### config.mk
export PLATFORM = ihp-sg13g2
export DESIGN_NAME = uart_tx_arb
export DESIGN_NICKNAME = d
export VERILOG_FILES = /design/src/rtl/uart_tx_arb.sv
export SDC_FILE = /design/constraint.sdc
export NUM_CORES = 1
export LEC_CHECK = 0
export BUFFER_PORTS_ARGS = -buffer_cell sg13g2_buf_2
export CORE_MARGIN = 18
export CORE_UTILIZATION = 25
export CTS_CLUSTER_DIAMETER = 30
export DETAILED_ROUTE_END_ITERATION = 6
export GPL_ROUTABILITY_DRIVEN = 0
export SYNTH_ARGS = -nofsm -noshare
export SYNTH_HDL_FRONTEND = slang
export SYNTH_SLANG_ARGS = --single-unit
### constraint.sdc
create_clock -name clk -period 1.35 [get_ports clk]
set_input_delay 0.27 -clock clk [delete_from_list [all_inputs] [get_ports clk]]
set_output_delay 0.27 -clock clk [all_outputs]
set_load 0.01 [all_outputs]
### src/rtl/uart_tx_arb.sv
`default_nettype none
// ============================================================================
// Module   : uart_tx_arb
// Brief    : Round-robin arbiter sharing one UART TX byte port between two
//            requesters, with frame locking and a lock watchdog.
// Revision : 1.0
// ============================================================================
module uart_tx_arb #(
    parameter int TMO_W    = 12,
    parameter int LOCK_TMO = 4095
) (
    input  logic       clk,
    input  logic       rst,
    input  logic       uart_cken_i,
    input  logic [7:0] rq0_byte_i,
    input  logic       rq0_valid_i,
    input  logic       rq0_lock_i,
    output logic       rq0_ready_o,
    input  logic [7:0] rq1_byte_i,
    input  logic       rq1_valid_i,
    input  logic       rq1_lock_i,
    output logic       rq1_ready_o,
    output logic [7:0] txu_byte_o,
    output logic       txu_en_o,
    input  logic       txu_ready_i,
    output logic [1:0] grant_o,
    output logic       tmo_o
);

    localparam logic [TMO_W-1:0] c_lock_tmo = TMO_W'(LOCK_TMO);

    typedef enum logic [1:0] {
        ST_IDLE = 2'd0,
        ST_GNT0 = 2'd1,
        ST_GNT1 = 2'd2
    } state_t;

    state_t           r_state;
    state_t           w_state_nxt;
    logic             r_last;
    logic             w_last_nxt;
    logic [TMO_W-1:0] r_cnt;
    logic [TMO_W-1:0] w_cnt_nxt;
    logic [TMO_W-1:0] w_cnt_inc;
    logic             r_tmo;
    logic             w_tmo_nxt;

    // Owner-relative view of the requester currently holding the grant
    logic       w_own;
    logic       w_valid;
    logic       w_lock;
    logic [7:0] w_byte;
    logic       w_xfer;

    assign w_own     = (r_state == ST_GNT1);
    assign w_valid   = w_own ? rq1_valid_i : rq0_valid_i;
    assign w_lock    = w_own ? rq1_lock_i  : rq0_lock_i;
    assign w_byte    = w_own ? rq1_byte_i  : rq0_byte_i;
    assign w_xfer    = (r_state != ST_IDLE) && w_valid && txu_ready_i;
    assign w_cnt_inc = r_cnt + 1'b1;
    assign tmo_o     = r_tmo;

    always_ff @(posedge clk or posedge rst) begin
        if (rst) begin
            r_state <= ST_IDLE;
            r_last  <= 1'b1;
            r_cnt   <= '0;
            r_tmo   <= 1'b0;
        end else begin
            r_state <= w_state_nxt;
            r_last  <= w_last_nxt;
            r_cnt   <= w_cnt_nxt;
            r_tmo   <= w_tmo_nxt;
        end
    end

    always_comb begin
        w_state_nxt = r_state;
        w_last_nxt  = r_last;
        w_cnt_nxt   = r_cnt;
        w_tmo_nxt   = 1'b0;
        grant_o     = 2'b00;
        txu_byte_o  = 8'h00;
        txu_en_o    = 1'b0;
        rq0_ready_o = 1'b0;
        rq1_ready_o = 1'b0;

        unique case (r_state)
            ST_IDLE: begin
                // Clearing here covers the "cleared on grant entry" rule
                w_cnt_nxt = '0;
                if (rq0_valid_i && rq1_valid_i) begin
                    w_state_nxt = r_last ? ST_GNT0 : ST_GNT1;
                end else if (rq0_valid_i) begin
                    w_state_nxt = ST_GNT0;
                end else if (rq1_valid_i) begin
                    w_state_nxt = ST_GNT1;
                end
            end
            ST_GNT0, ST_GNT1: begin
                grant_o     = w_own ? 2'b10 : 2'b01;
                txu_byte_o  = w_byte;
                txu_en_o    = w_valid;
                rq0_ready_o = !w_own && txu_ready_i;
                rq1_ready_o = w_own && txu_ready_i;

                if (w_xfer) begin
                    w_cnt_nxt = '0;
                    if (!w_lock) begin
                        w_state_nxt = ST_IDLE;
                        w_last_nxt  = w_own;
                    end
                end else if (!w_valid) begin
                    if (!w_lock) begin
                        w_state_nxt = ST_IDLE;
                    end else if (uart_cken_i && (r_cnt != c_lock_tmo)) begin
                        w_cnt_nxt = w_cnt_inc;
                        if (w_cnt_inc == c_lock_tmo) begin
                            w_state_nxt = ST_IDLE;
                            w_last_nxt  = w_own;
                            w_tmo_nxt   = 1'b1;
                        end
                    end
                end
            end
            default: begin
                w_state_nxt = ST_IDLE;
            end
        endcase
    end

endmodule
`default_nettype wire
Word-level counts from Yosys, hierarchy flattened
Cells that the tools add are included.
{ "totals": {"wordCells": 72, "regBits": 16, "out_inout_bits": 14} }
{ "classes": {"mux": 37, "n_addsub": 1, "reduce_logical": 17, "n_eq_ne": 13} }
{ "op_table": {"columns": ["cell", "count"], "rows": [
  ["two-way mux 12 bit", 4],
  ["two-way mux 2 bit", 12],
  ["case mux 12 bit (2 select lines)", 1],
  ["inequality test 3 bit (second input constant)", 6],
  ["two-way mux 1 bit", 17],
  ["two-way mux 8 bit", 2],
  ["adder 12 x 1 -> 12 bit (second input constant)", 1],
  ["== test 12 bit (second input constant)", 1],
  ["inequality test 12 bit (second input constant)", 1],
  ["nonzero test 2 bit", 5],
  ["logical AND 1 bit", 6],
  ["AND reduction 6 bit", 1],
  ["AND reduction 5 bit", 1],
  ["inequality test 4 bit (second input constant)", 1],
  ["case mux 2 bit (2 select lines)", 1],
  ["AND reduction 4 bit", 1],
  ["== test 2 x 1 -> 1 bit (second input constant)", 1],
  ["== test 2 bit (second input constant)", 1],
  ["zero test 2 bit", 1],
  ["inequality test 2 x 1 -> 1 bit (second input constant)", 1],
  ["inequality test 2 bit (second input constant)", 1],
  ["OR reduction 2 bit", 1],
  ["zero test 1 bit", 1]
]} }

Logic depth before layout (Yosys ltp)
Gate-level depths: netlist (run 1).
{ "depth": {"depth_word": 8, "depth_mapped": 8, "ltp_nobuf": 6} }

Worst setup path after synthesis (run 1)
No wires, ideal clock.
{ "synth_path": {"path_type": "register to register", "start": "register r_state[0]", "end": "register r_cnt[6]", "t_required_ns": 1.222, "arrival_ns": 1.018, "period_less_slack_ns": 1.146, "path_stages_with_launch": 7, "path_slack_ns": 0.204, "path_buffers": 0, "cell_sequence": "dfrbpq_1 -> nand2b_2 -> inv_4 -> mux2_2 -> nor4_2 -> nand3_1 -> a22oi_1"} }
{ "synth_via": {"elab_chain_cells": 6, "elab_cells_between_ends": 16, "classes_between": "5 x eq/ne; 4 x mux; 7 x reduce/logical"} }
{ "synth_rtl": {"columns": ["item", "line_no", "source"], "rows": [
  ["start, declared", "38", "state_t r_state;"],
  ["start signal, assigned", "70", "r_state <= w_state_nxt;"],
  ["== test 2 bit", "55, 88", null],
  ["two-way mux 1 bit", "56", "assign w_valid = w_own ? rq1_valid_i : rq0_valid_i;"],
  ["logical AND 1 bit (2 in series)", "59", "assign w_xfer = (r_state != ST_IDLE) && w_valid && txu_ready_i;"],
  ["inequality test 3 bit (no line) / two-way mux 12 bit (equally long branches)", null, null],
  ["AND reduction 4 bit (no line) / case mux 12 bit (2 select lines) (equally long branches)", null, null],
  ["end signal, assigned", "72", "r_cnt <= w_cnt_nxt;"],
  ["end, declared", "42", "logic [TMO_W-1:0] r_cnt;"]
]} }
Several ways; a longest one is shown, not always the timed one.
A chain may end at the register's enable or synchronous reset.

Worst setup path after layout (run 1)
{ "layout_path": {"start": "register r_cnt[3]", "end": "register r_cnt[6]"} }
{ "layout_via": {"elab_chain_cells": 6, "elab_cells_between_ends": 10, "classes_between": "1 x add/sub; 2 x eq/ne; 5 x mux; 2 x reduce/logical"} }
{ "layout_rtl": {"columns": ["item", "line_no", "source"], "rows": [
  ["adder 12 x 1 -> 12 bit", "60", "assign w_cnt_inc = r_cnt + 1'b1;"],
  ["two-way mux 12 bit", "116", "end else if (uart_cken_i && (r_cnt != c_lock_tmo)) begin"],
  ["two-way mux 12 bit", "114", "if (!w_lock) begin"],
  ["two-way mux 12 bit", "113", "end else if (!w_valid) begin"],
  ["two-way mux 12 bit", "107", "if (w_xfer) begin"],
  ["case mux 12 bit (2 select lines)", "88", "unique case (r_state)"]
]} }
Several ways; a longest one is shown, not always the timed one. The select of a mux whose other input is x is not followed.

==> results of run 1 <==
==> per-layer routing <==
metal   up-vias  GRT usage, %
Metal3       22          6.31
Metal1      695             -
Metal5        -             0
Metal2      552          11.3
Metal4        0             0
==> worst max-delay path: cells and delay by family, from the launching register on <==
kind / cells / cell delay (ns)
AND/OR/NAND/NOR: 2 / 0.40
AO/OA/AOI/OAI: 3 / 0.36
flip-flops: 1 / 0.21
buffers and inverters: 1 / 0.13
==> stage by stage <==
stage | instance area (um2) | setup WS [ns] | hold slack [ns]
floorplan | 2160 | 0.204 | 0.275
global placement | 2550 | 0.107 | 0.300
detailed placement | 2550 | 0.0977 | 0.306
CTS | 2620 | 0.0664 | 0.304
global route | 2620 | 0.0119 | 0.326
finish | 2620 | 0.113 | 0.312
==> cell type report <==
type                            instances  area, um2
Inverter                               27        152
Fill cell                             588       5780
Clock buffer                            5       72.6
Multi-Input combinational cell        119       1150
Timing Repair Buffer                   54        461
Sequential cell                        16        784
==> repair_timing <==
| action | CTS | global route |
|---|---|---|
| gates resized for setup | 0 | 1 |
| endpoints found under the setup margin | 0 | 1 |
| setup buffers | 0 | 0 |
==> final timing paths <==
path	from	to	slack, ns	cells after the start
worst max register to register	r_cnt[3]	r_cnt[6]	0.11	6
min in group asynchronous	rst	r_cnt[8]	0.56	3
max in group asynchronous	rst	r_cnt[5]	0.76	3
worst min-delay path	rq1_valid_i	r_state[1]	0.31	3
worst max-delay path	r_cnt[3]	r_cnt[6]	0.11	6
worst min register to register	r_cnt[10]	r_cnt[10]	0.32	2
==> synthesized netlist by cell type (all sizes together), types with 3 or more instances <==
cell type / count / share of area (%)
nor4: 4 / 3.0
nand2: 14 / 4.7
dfrbpq: 16 / 36
and2: 6 / 2.5
nand3: 9 / 3.8
a22oi: 17 / 8.5
nand2b: 6 / 2.8
a21oi: 17 / 7.4
o21ai: 14 / 5.9
nand4: 3 / 1.5
inv: 27 / 7.1
nor2b: 7 / 3.1
nor2: 9 / 3.0
a21o: 3 / 1.8
nor3: 3 / 1.3
buf: 6 / 3.5
or2: 4 / 1.7
==> cells by family (layout without fill, tap and decap cells) <==
logic type | count (synthesis) | after routing
muxes | 1 | 1
and+or+nand+nor | 67 | 67
DFF | 16 | 16
buffers and inverters | 33 | 86
AOI/OAI and AO/OA | 51 | 51
==> registers in the layout, indices dropped and copies added, names as in the netlist <==
name / flops
tmo_o: 1
r_cnt: 12
r_state: 2
r_last: 1
==> power groups by stage <==
stage	Combinational (W)	Clock (W)	Sequential [W]
floorplan	0.000502	0	0.000767
global placement	0.000758	0	0.000757
detailed placement	0.000765	0	0.000762
CTS	0.000771	0.000252	0.000752
global route	0.000861	0.000273	0.000756
finish	0.000768	0.000245	0.000751
==> metrics.txt, run 1 <==
final HPWL from detailed placement=3860 um; ANT cells=0; CTS max path bufs=2; Final Critical Period=1.24 ns; area share of xor/xnor cells in the synthesized design=0%; Tapcells=0; MaxCap Viol Count=0; total gr overflow=0; element type at the critical path end=flip-flop; Syn. warnings=1; Placed Instances=216; main flop type after synthesis=dfrbpq_1; Worst Tran Pin Value=0.244 ns; 1st-iter DRT viols=44; multiplexer area fraction after synthesis=0.924%; Worst Hold Class=input port to flip-flop; Overall Global Routing Usage=4.25%; slew margin rel.=90.3%; most common cell after layout, fill and taps aside=buf_2; total number of vias=1269; clock latency on the worst-skew pair=0.18 ns; clk_skew=0.00313 ns; # IOs=38; cell chain of the critical path=and4_1 -> nor2b_2 -> a21o_1 -> a21oi_2 -> buf_1 -> a22oi_1; largest family of logic cells by synthesized area=simple AND/OR/NAND/NOR gates; Distinct cells, synth=26; Synth Instances=168; post-synthesis compound-gate area fraction=23.6%; RSZ-0062 raised after global routing=no; pin count of the biggest net entering global routing=9; initial core utilization=25.7%; slowest CP cell=and4_1; Worst-path clk slew=0.04 ns; die area=16600 um2; Final Setup Violations=0; layout cell share with drive strength beyond 1=23.1%; WL Metal2=2780 um; core area=8400 um2; Internal Power=0.00117 W; Reg power frac=42.6%; Metal4 WL post-DR=92 um; Final Cycle Share=91.6%; nets=247; mapped cell area=2160 um2; Via density=5.74; crit path kind=flip-flop to flip-flop; DRT Wirelength=4770 um; Fmax=808 MHz; Final ANT Viol Nets=0; Worst Path Arrival=1.29 ns; CTS tree=built; Syn Area/Cell=12.9 um2; Metal3 Routed Length=1900 um; # hold bufs at CTS=0; Lkg Pwr=369 nW; Max FO, Critical Path=6; final non-filler cell total=221; crit path launch type=flip-flop; Comb pwr share=43.5%; CTS sink count=16; initial antenna violation count=0; DIE HEIGHT=129 um; area delta synth->final=21.3%; max-fanout violation count=0; Top Layer Used=Metal4; Port Buffer Count=37; first-pass GRT wire length=7750 um; DIE WIDTH=129 um; Final Hold Vio Count=0; CTS Buf Count=5; simple-gate share of the synthesized area=28.6%; switching share of power=33.4%; clock share of power=13.9%; DR WL/cell=21.6 um; Seq/Total Area, Yosys=36.3%; DR DRC count=0; outcome=complete, no violations; Detailed Routing Iterations Pass 1=4; FF+latch count, synth=16; Sum Neg Setup Slack=0 ns; clock root cell=buf_4; peak supply drop=4310 uV; WP data required=1.40 ns; num rows=24; max incr delay on CP=0.24 ns; most frequent cells in the layout=38 x buf_2, 26 x inv_1, 17 x a22oi_1; Pwr per Cell Area=673 nW/um2; max-slew violations=0; Final Util=31.2%; Overall Power=0.00176 W; H-Tree Depth=2; syn nets=192; vias in the first global route=1285; Psw=0.000589 W
Note: power is estimated with default switching activity, not from simulation.
==> inputs of run 2 (changes only) <==
--- a/config.mk
+++ b/config.mk
@@ -6,11 +6,14 @@
 export NUM_CORES = 1
 export LEC_CHECK = 0
 export BUFFER_PORTS_ARGS = -buffer_cell sg13g2_buf_2
+export CELL_PAD_IN_SITES_DETAIL_PLACEMENT = 0
+export CELL_PAD_IN_SITES_GLOBAL_PLACEMENT = 1
 export CORE_MARGIN = 18
 export CORE_UTILIZATION = 25
 export CTS_CLUSTER_DIAMETER = 30
 export DETAILED_ROUTE_END_ITERATION = 6
 export GPL_ROUTABILITY_DRIVEN = 0
+export PLACE_DENSITY_LB_ADDON = 0.1
 export SYNTH_ARGS = -nofsm -noshare
 export SYNTH_HDL_FRONTEND = slang
 export SYNTH_SLANG_ARGS = --single-unit
==> run 2 against run 1 <==
Register-to-register slack improved by 0.02 ns. Cell count decreased by 0.45%. Total power increased by 1.3%. Utilization about the same. Count of clock-buffer cells in the layout unchanged. Clock skew increased by 0.0019 ns. Design area about the same. Critical path type is now flip-flop to output pin.
==> metrics.txt, run 2 (synthesis results as in run 1) <==
Psw=0.000606 W (+2.9%); DRT Wirelength=5220 um (+9.4%); crit path kind=flip-flop to output pin; DR DRC count=0 (unchanged); Via density=5.93 (+3.2%); Final Setup Violations=0 (unchanged); CTS sink count=16 (unchanged); CTS tree=built; Reg power frac=42.7% (about the same); peak supply drop=7190 uV (+67%); RSZ-0062 raised after global routing=no; DIE WIDTH=129 um (unchanged); Final Hold Vio Count=0 (unchanged); Final Cycle Share=91.6% (about the same); most frequent cells in the layout=41 x buf_2, 26 x inv_1, 17 x a22oi_1, 16 x a21oi_1, 16 x dfrbpq_1; Comb pwr share=43.5% (about the same); most common cell after layout, fill and taps aside=buf_2; Most flops, register=r_cnt; area delta synth->final=21.4% (about the same); switching share of power=33.9% (+0.52 points); Detailed Routing Iterations Pass 1=6 (+2); clk_skew=0.00501 ns (+0.00188 ns); die area=16600 um2 (unchanged); DIE HEIGHT=129 um (unchanged); Worst-path clk slew=0.03 ns (about the same); final HPWL from detailed placement=4270 um (+11%); ANT cells=0 (unchanged); layout cell share with drive strength beyond 1=24.5% (+1.5 points); Tapcells=0 (unchanged); Max FO, Critical Path=8 (+2); clock latency on the worst-skew pair=0.18 ns (about the same); initial antenna violation count=0 (unchanged); Placed Instances=215 (-0.46%); Lkg Pwr=366 nW (-0.67%); H-Tree Depth=2 (unchanged); initial core utilization=25.7% (unchanged); vias in the first global route=1336 (+4.0%); Fmax=809 MHz (about the same); Largest register FFs=12 (unchanged); Placed Area=2540 um2 (-0.14%); # fillers=589 (+0.17%); Worst Hold Class=input port to flip-flop; Final Critical Period=1.24 ns (-0.000517 ns); Port Buffer Count=37 (unchanged); CTS max path bufs=2 (unchanged); Worst Tran Pin Value=0.276 ns (+0.0322 ns); num rows=24 (unchanged); crit path launch type=flip-flop; WP data required=1.08 ns (-0.32 ns); Overall Global Routing Usage=4.54% (+0.28 points); MaxCap Viol Count=0 (unchanged); CTS Buf Count=5 (unchanged); DR WL/cell=23.7 um (+9.9%); Final Util=31.2% (about the same); pin count of the biggest net entering global routing=9 (unchanged); total number of vias=1304 (+2.8%); Final ANT Viol Nets=0 (unchanged); # IOs=38 (unchanged); final non-filler cell total=220 (-0.45%); clock share of power=13.8% (about the same); clock root cell=buf_4; biggest registers after layout=r_cnt x12, r_state x2; core area=8400 um2 (unchanged); Worst Path Arrival=0.97 ns (-0.32 ns); post-route cell area=2620 um2 (about the same); Pwr per Cell Area=681 nW/um2 (+1.3%); max-fanout violation count=0 (unchanged); 1st-iter DRT viols=41 (-6.8%); first-pass GRT wire length=8180 um (+5.6%); outcome=complete, no violations; nets=246 (-0.40%); total gr overflow=0 (unchanged); Internal Power=0.00118 W (+0.55%); max-slew violations=0 (unchanged); slew margin rel.=89.0% (-1.3 points); Sum Neg Setup Slack=0 ns (unchanged); element type at the critical path end=output pin
## run 2: worst paths after layout
path | cells after the start | from | slack (ns) | to
min in group asynchronous | 2 | rst | 0.39 | tmo_o
hold / removal | 3 | rq0_valid_i | 0.30 | r_state[0]
max in group asynchronous | 3 | rst | 0.74 | r_cnt[8]
hold reg to reg | 2 | r_cnt[4] | 0.31 | r_cnt[4]
setup reg to reg | 7 | r_state[1] | 0.13 | r_cnt[6]
setup / recovery | 6 | r_state[1] | 0.11 | txu_byte_o[3]
## run 2: worst max-delay path, stage by stage, from the launching register on
cell      delay [ns]
dfrbpq_1        0.23
nand2b_2        0.11
inv_4           0.06
buf_1           0.16
a22oi_1         0.09
inv_1           0.04
buf_2           0.09
## run 2: metrics by stage
stage | total power [W] | hold WS, ns | setup WS, ns
global placement | 0.00154 | 0.302 | 0.126
floorplan | 0.00127 | 0.275 | 0.204
CTS | 0.00178 | 0.295 | 0.00103
global route | 0.00190 | 0.308 | 0.00560
detailed placement | 0.00154 | 0.302 | 0.0759
finish | 0.00179 | 0.305 | 0.113
## run 2: power groups by stage
stage	logic (W)	clock network, W	registers (W)
finish	0.000778	0.000246	0.000764
global route	0.000858	0.000272	0.000770
detailed placement	0.000765	0	0.000772
CTS	0.000769	0.000251	0.000765
global placement	0.000773	0	0.000770
floorplan	0.000502	0	0.000767
## run 2: timing repair
item | CTS | global route
setup endpoints to repair | 0 | 8
setup buffers | 0 | 0
gates resized for setup | 0 | 3
hold buffers | 0 | 0
## run 2: area by class of cell
cell class	instances	area, um2	area share, %
multi-input combinational	119	1150	43.8
inverter	27	152	5.81
timing repair buffer	53	466	17.8
sequential	16	784	29.9
clock buffer	5	72.6	2.77
## run 2: metal layers
metal	global-route usage [%]	vias to the layer above	routed length, um
Metal4	0	0	26
Metal2	12.0	597	3120
Metal1	-	693	-
Metal5	0	-	0
Metal3	6.80	14	2080
==> inputs of run 3 (changes only) <==
--- a/config.mk
+++ b/config.mk
@@ -6,7 +6,7 @@
 export NUM_CORES = 1
 export LEC_CHECK = 0
 export BUFFER_PORTS_ARGS = -buffer_cell sg13g2_buf_2
-export CELL_PAD_IN_SITES_DETAIL_PLACEMENT = 0
+export CELL_PAD_IN_SITES_DETAIL_PLACEMENT = 1
 export CELL_PAD_IN_SITES_GLOBAL_PLACEMENT = 1
 export CORE_MARGIN = 18
 export CORE_UTILIZATION = 25
==> run 3 against run 2 <==
Non-clock buffer count is 3 higher. Flip-flop and latch count is the same. Wire length is 7.3% higher. Die area unchanged. Worst setup slack worse by 0.0082 ns. Count of clock-buffer cells in the layout did not move. Design area up 0.90%. Critical endpoint is now txu_byte_o[5].
==> metrics.txt, run 3 (synthesis results as in run 1) <==
outcome=complete, no violations; Min-Delay Endpoint=r_state[0]; nets=249 (+1.2%); total number of vias=1336 (+2.5%); max incr delay on CP=0.24 ns (about the same); hold wc startpoint=rq0_valid_i; DR DRC count=0 (unchanged); Lkg Pwr=345 nW (-5.8%); DIE WIDTH=129 um (unchanged); max-slew violations=0 (unchanged); WP data required=1.08 ns (about the same); Final Critical Period=1.24 ns (+0.00819 ns); Tapcells=0 (unchanged); max-fanout violation count=0 (unchanged); H-Tree Depth=2 (unchanged); cell chain of the critical path=nand2b_2 -> inv_4 -> buf_1 -> a22oi_1 -> inv_1 -> buf_2; DRT Wirelength=5600 um (+7.3%); Worst Hold Class=input port to flip-flop; biggest registers after layout=r_cnt x12, r_state x2; CTS sink count=16 (unchanged); clk_skew=0.00471 ns (-0.000302 ns); clock latency on the worst-skew pair=0.18 ns (about the same); RSZ-0062 raised after global routing=no; final non-filler cell total=223 (+1.4%); DR WL/cell=25.1 um (+5.8%); initial antenna violation count=0 (unchanged); ANT cells=0 (unchanged); clock root cell=buf_4; num rows=24 (unchanged); 1st-iter DRT viols=36 (-12%); reg2reg path depth=7 (unchanged); Final Cycle Share=92.2% (+0.61 points); layout cell share with drive strength beyond 1=24.7% (+0.12 points); pin count of the biggest net entering global routing=9 (unchanged); Largest register FFs=12 (unchanged); first-pass GRT wire length=8830 um (+7.9%); die area=16600 um2 (unchanged); worst reg2reg setup slack=0.11 ns (-0.02 ns); most frequent cells in the layout=42 x buf_2, 26 x inv_1, 17 x a22oi_1, 16 x a21oi_1, 16 x dfrbpq_1; Worst Tran Pin Value=0.260 ns (-0.0164 ns); Overall Global Routing Usage=4.81% (+0.28 points); Pwr per Cell Area=678 nW/um2 (-0.54%); # hold bufs at CTS=0 (unchanged); CTS tree=built; Max FO, Critical Path=8 (unchanged); Final ANT Viol Nets=0 (unchanged); CP startpoint=r_state[1]; element type at the critical path end=output pin; Final Setup Violations=0 (unchanged); peak supply drop=4000 uV (-44%); final HPWL from detailed placement=4630 um (+8.3%); Fmax=803 MHz (-0.66%); Placed Instances=215 (unchanged); terminus of the critical flop-to-flop path=r_cnt[6]; core area=8400 um2 (unchanged); CTS Buf Count=5 (unchanged); crit path launch type=flip-flop; slowest CP cell=dfrbpq_1; FF-to-FF Start=r_state[1]; slew margin rel.=89.6% (+0.65 points); Final Util=31.5% (+0.28 points); most common cell after layout, fill and taps aside=buf_2; Port Buffer Count=37 (unchanged); vias in the first global route=1335 (-0.075%); Worst Path Arrival=0.97 ns (about the same); Via density=5.99 (+1.1%); total gr overflow=0 (unchanged); DIE HEIGHT=129 um (unchanged); MaxCap Viol Count=0 (unchanged); initial core utilization=25.7% (unchanged); crit path kind=flip-flop to output pin; Sum Neg Setup Slack=0 ns (unchanged); Worst-path clk slew=0.03 ns (about the same); CTS max path bufs=2 (unchanged); Detailed Routing Iterations Pass 1=4 (-2); worst hold path cell count=3 (unchanged); Final Hold Vio Count=0 (unchanged); Most flops, register=r_cnt; area delta synth->final=22.5%; # IOs=38 (unchanged)
-- run 3: power by group --
part           internal (W)  total (W)  switching, W
Sequential         0.000724   0.000766     0.0000422
Combinational      0.000317   0.000783      0.000465
Clock              0.000136   0.000245      0.000109
-- run 3: worst max path at each step --
stage | end | slack [ns] | cells past startpoint
3_3_place_gp | r_cnt[0] | 0.13 | 6
2_1_floorplan | r_cnt[6] | 0.20 | 6
5_1_grt | txu_byte_o[7] | 0.007 | 6
3_5_place_dp | r_cnt[6] | 0.09 | 7
6_report | txu_byte_o[5] | 0.11 | 6
4_1_cts | txu_byte_o[7] | 0.005 | 6
-- run 3: stage by stage --
step           area [um2]  worst slack [ns]  total power [W]  hold WS [ns]
2_1_floorplan        2160             0.204          0.00127         0.275
3_3_place_gp         2540             0.126          0.00154         0.302
3_5_place_dp         2540            0.0861          0.00155         0.307
4_1_cts              2610           0.00454          0.00180         0.301
5_1_grt              2650           0.00691          0.00192         0.307
6_report             2650             0.105          0.00179         0.308
-- run 3: timing repair --
| item | CTS | global route |
|---|---|---|
| setup buffers | 0 | 3 |
| endpoints found under the hold margin | 0 | 0 |
| setup endpoints to repair | 0 | 12 |
| resized for setup | 0 | 2 |
-- run 3: worst max-delay path, delay by kind of cell (launching register included) --
kind                   cells  cell delay, ns
buffers and inverters      4            0.35
flip-flops                 1            0.24
AO/OA/AOI/OAI              1            0.09
AND/OR/NAND/NOR            1            0.11
-- run 3: final cells by class --
cell class	count	area (um2)
clock buffer	5	72.6
fill	655	5760
inverter	27	152
multi-input combinational	119	1150
sequential	16	784
timing repair buffer	56	490
-- run 3: layer usage --
metal   global-route usage (%)  vias to the layer above  routed length [um]
Metal5                       0                        -                   0
Metal4                       0                        0                  26
Metal3                    6.89                       10                2170
Metal2                    13.1                      626                3410
Metal1                       -                      700                   -
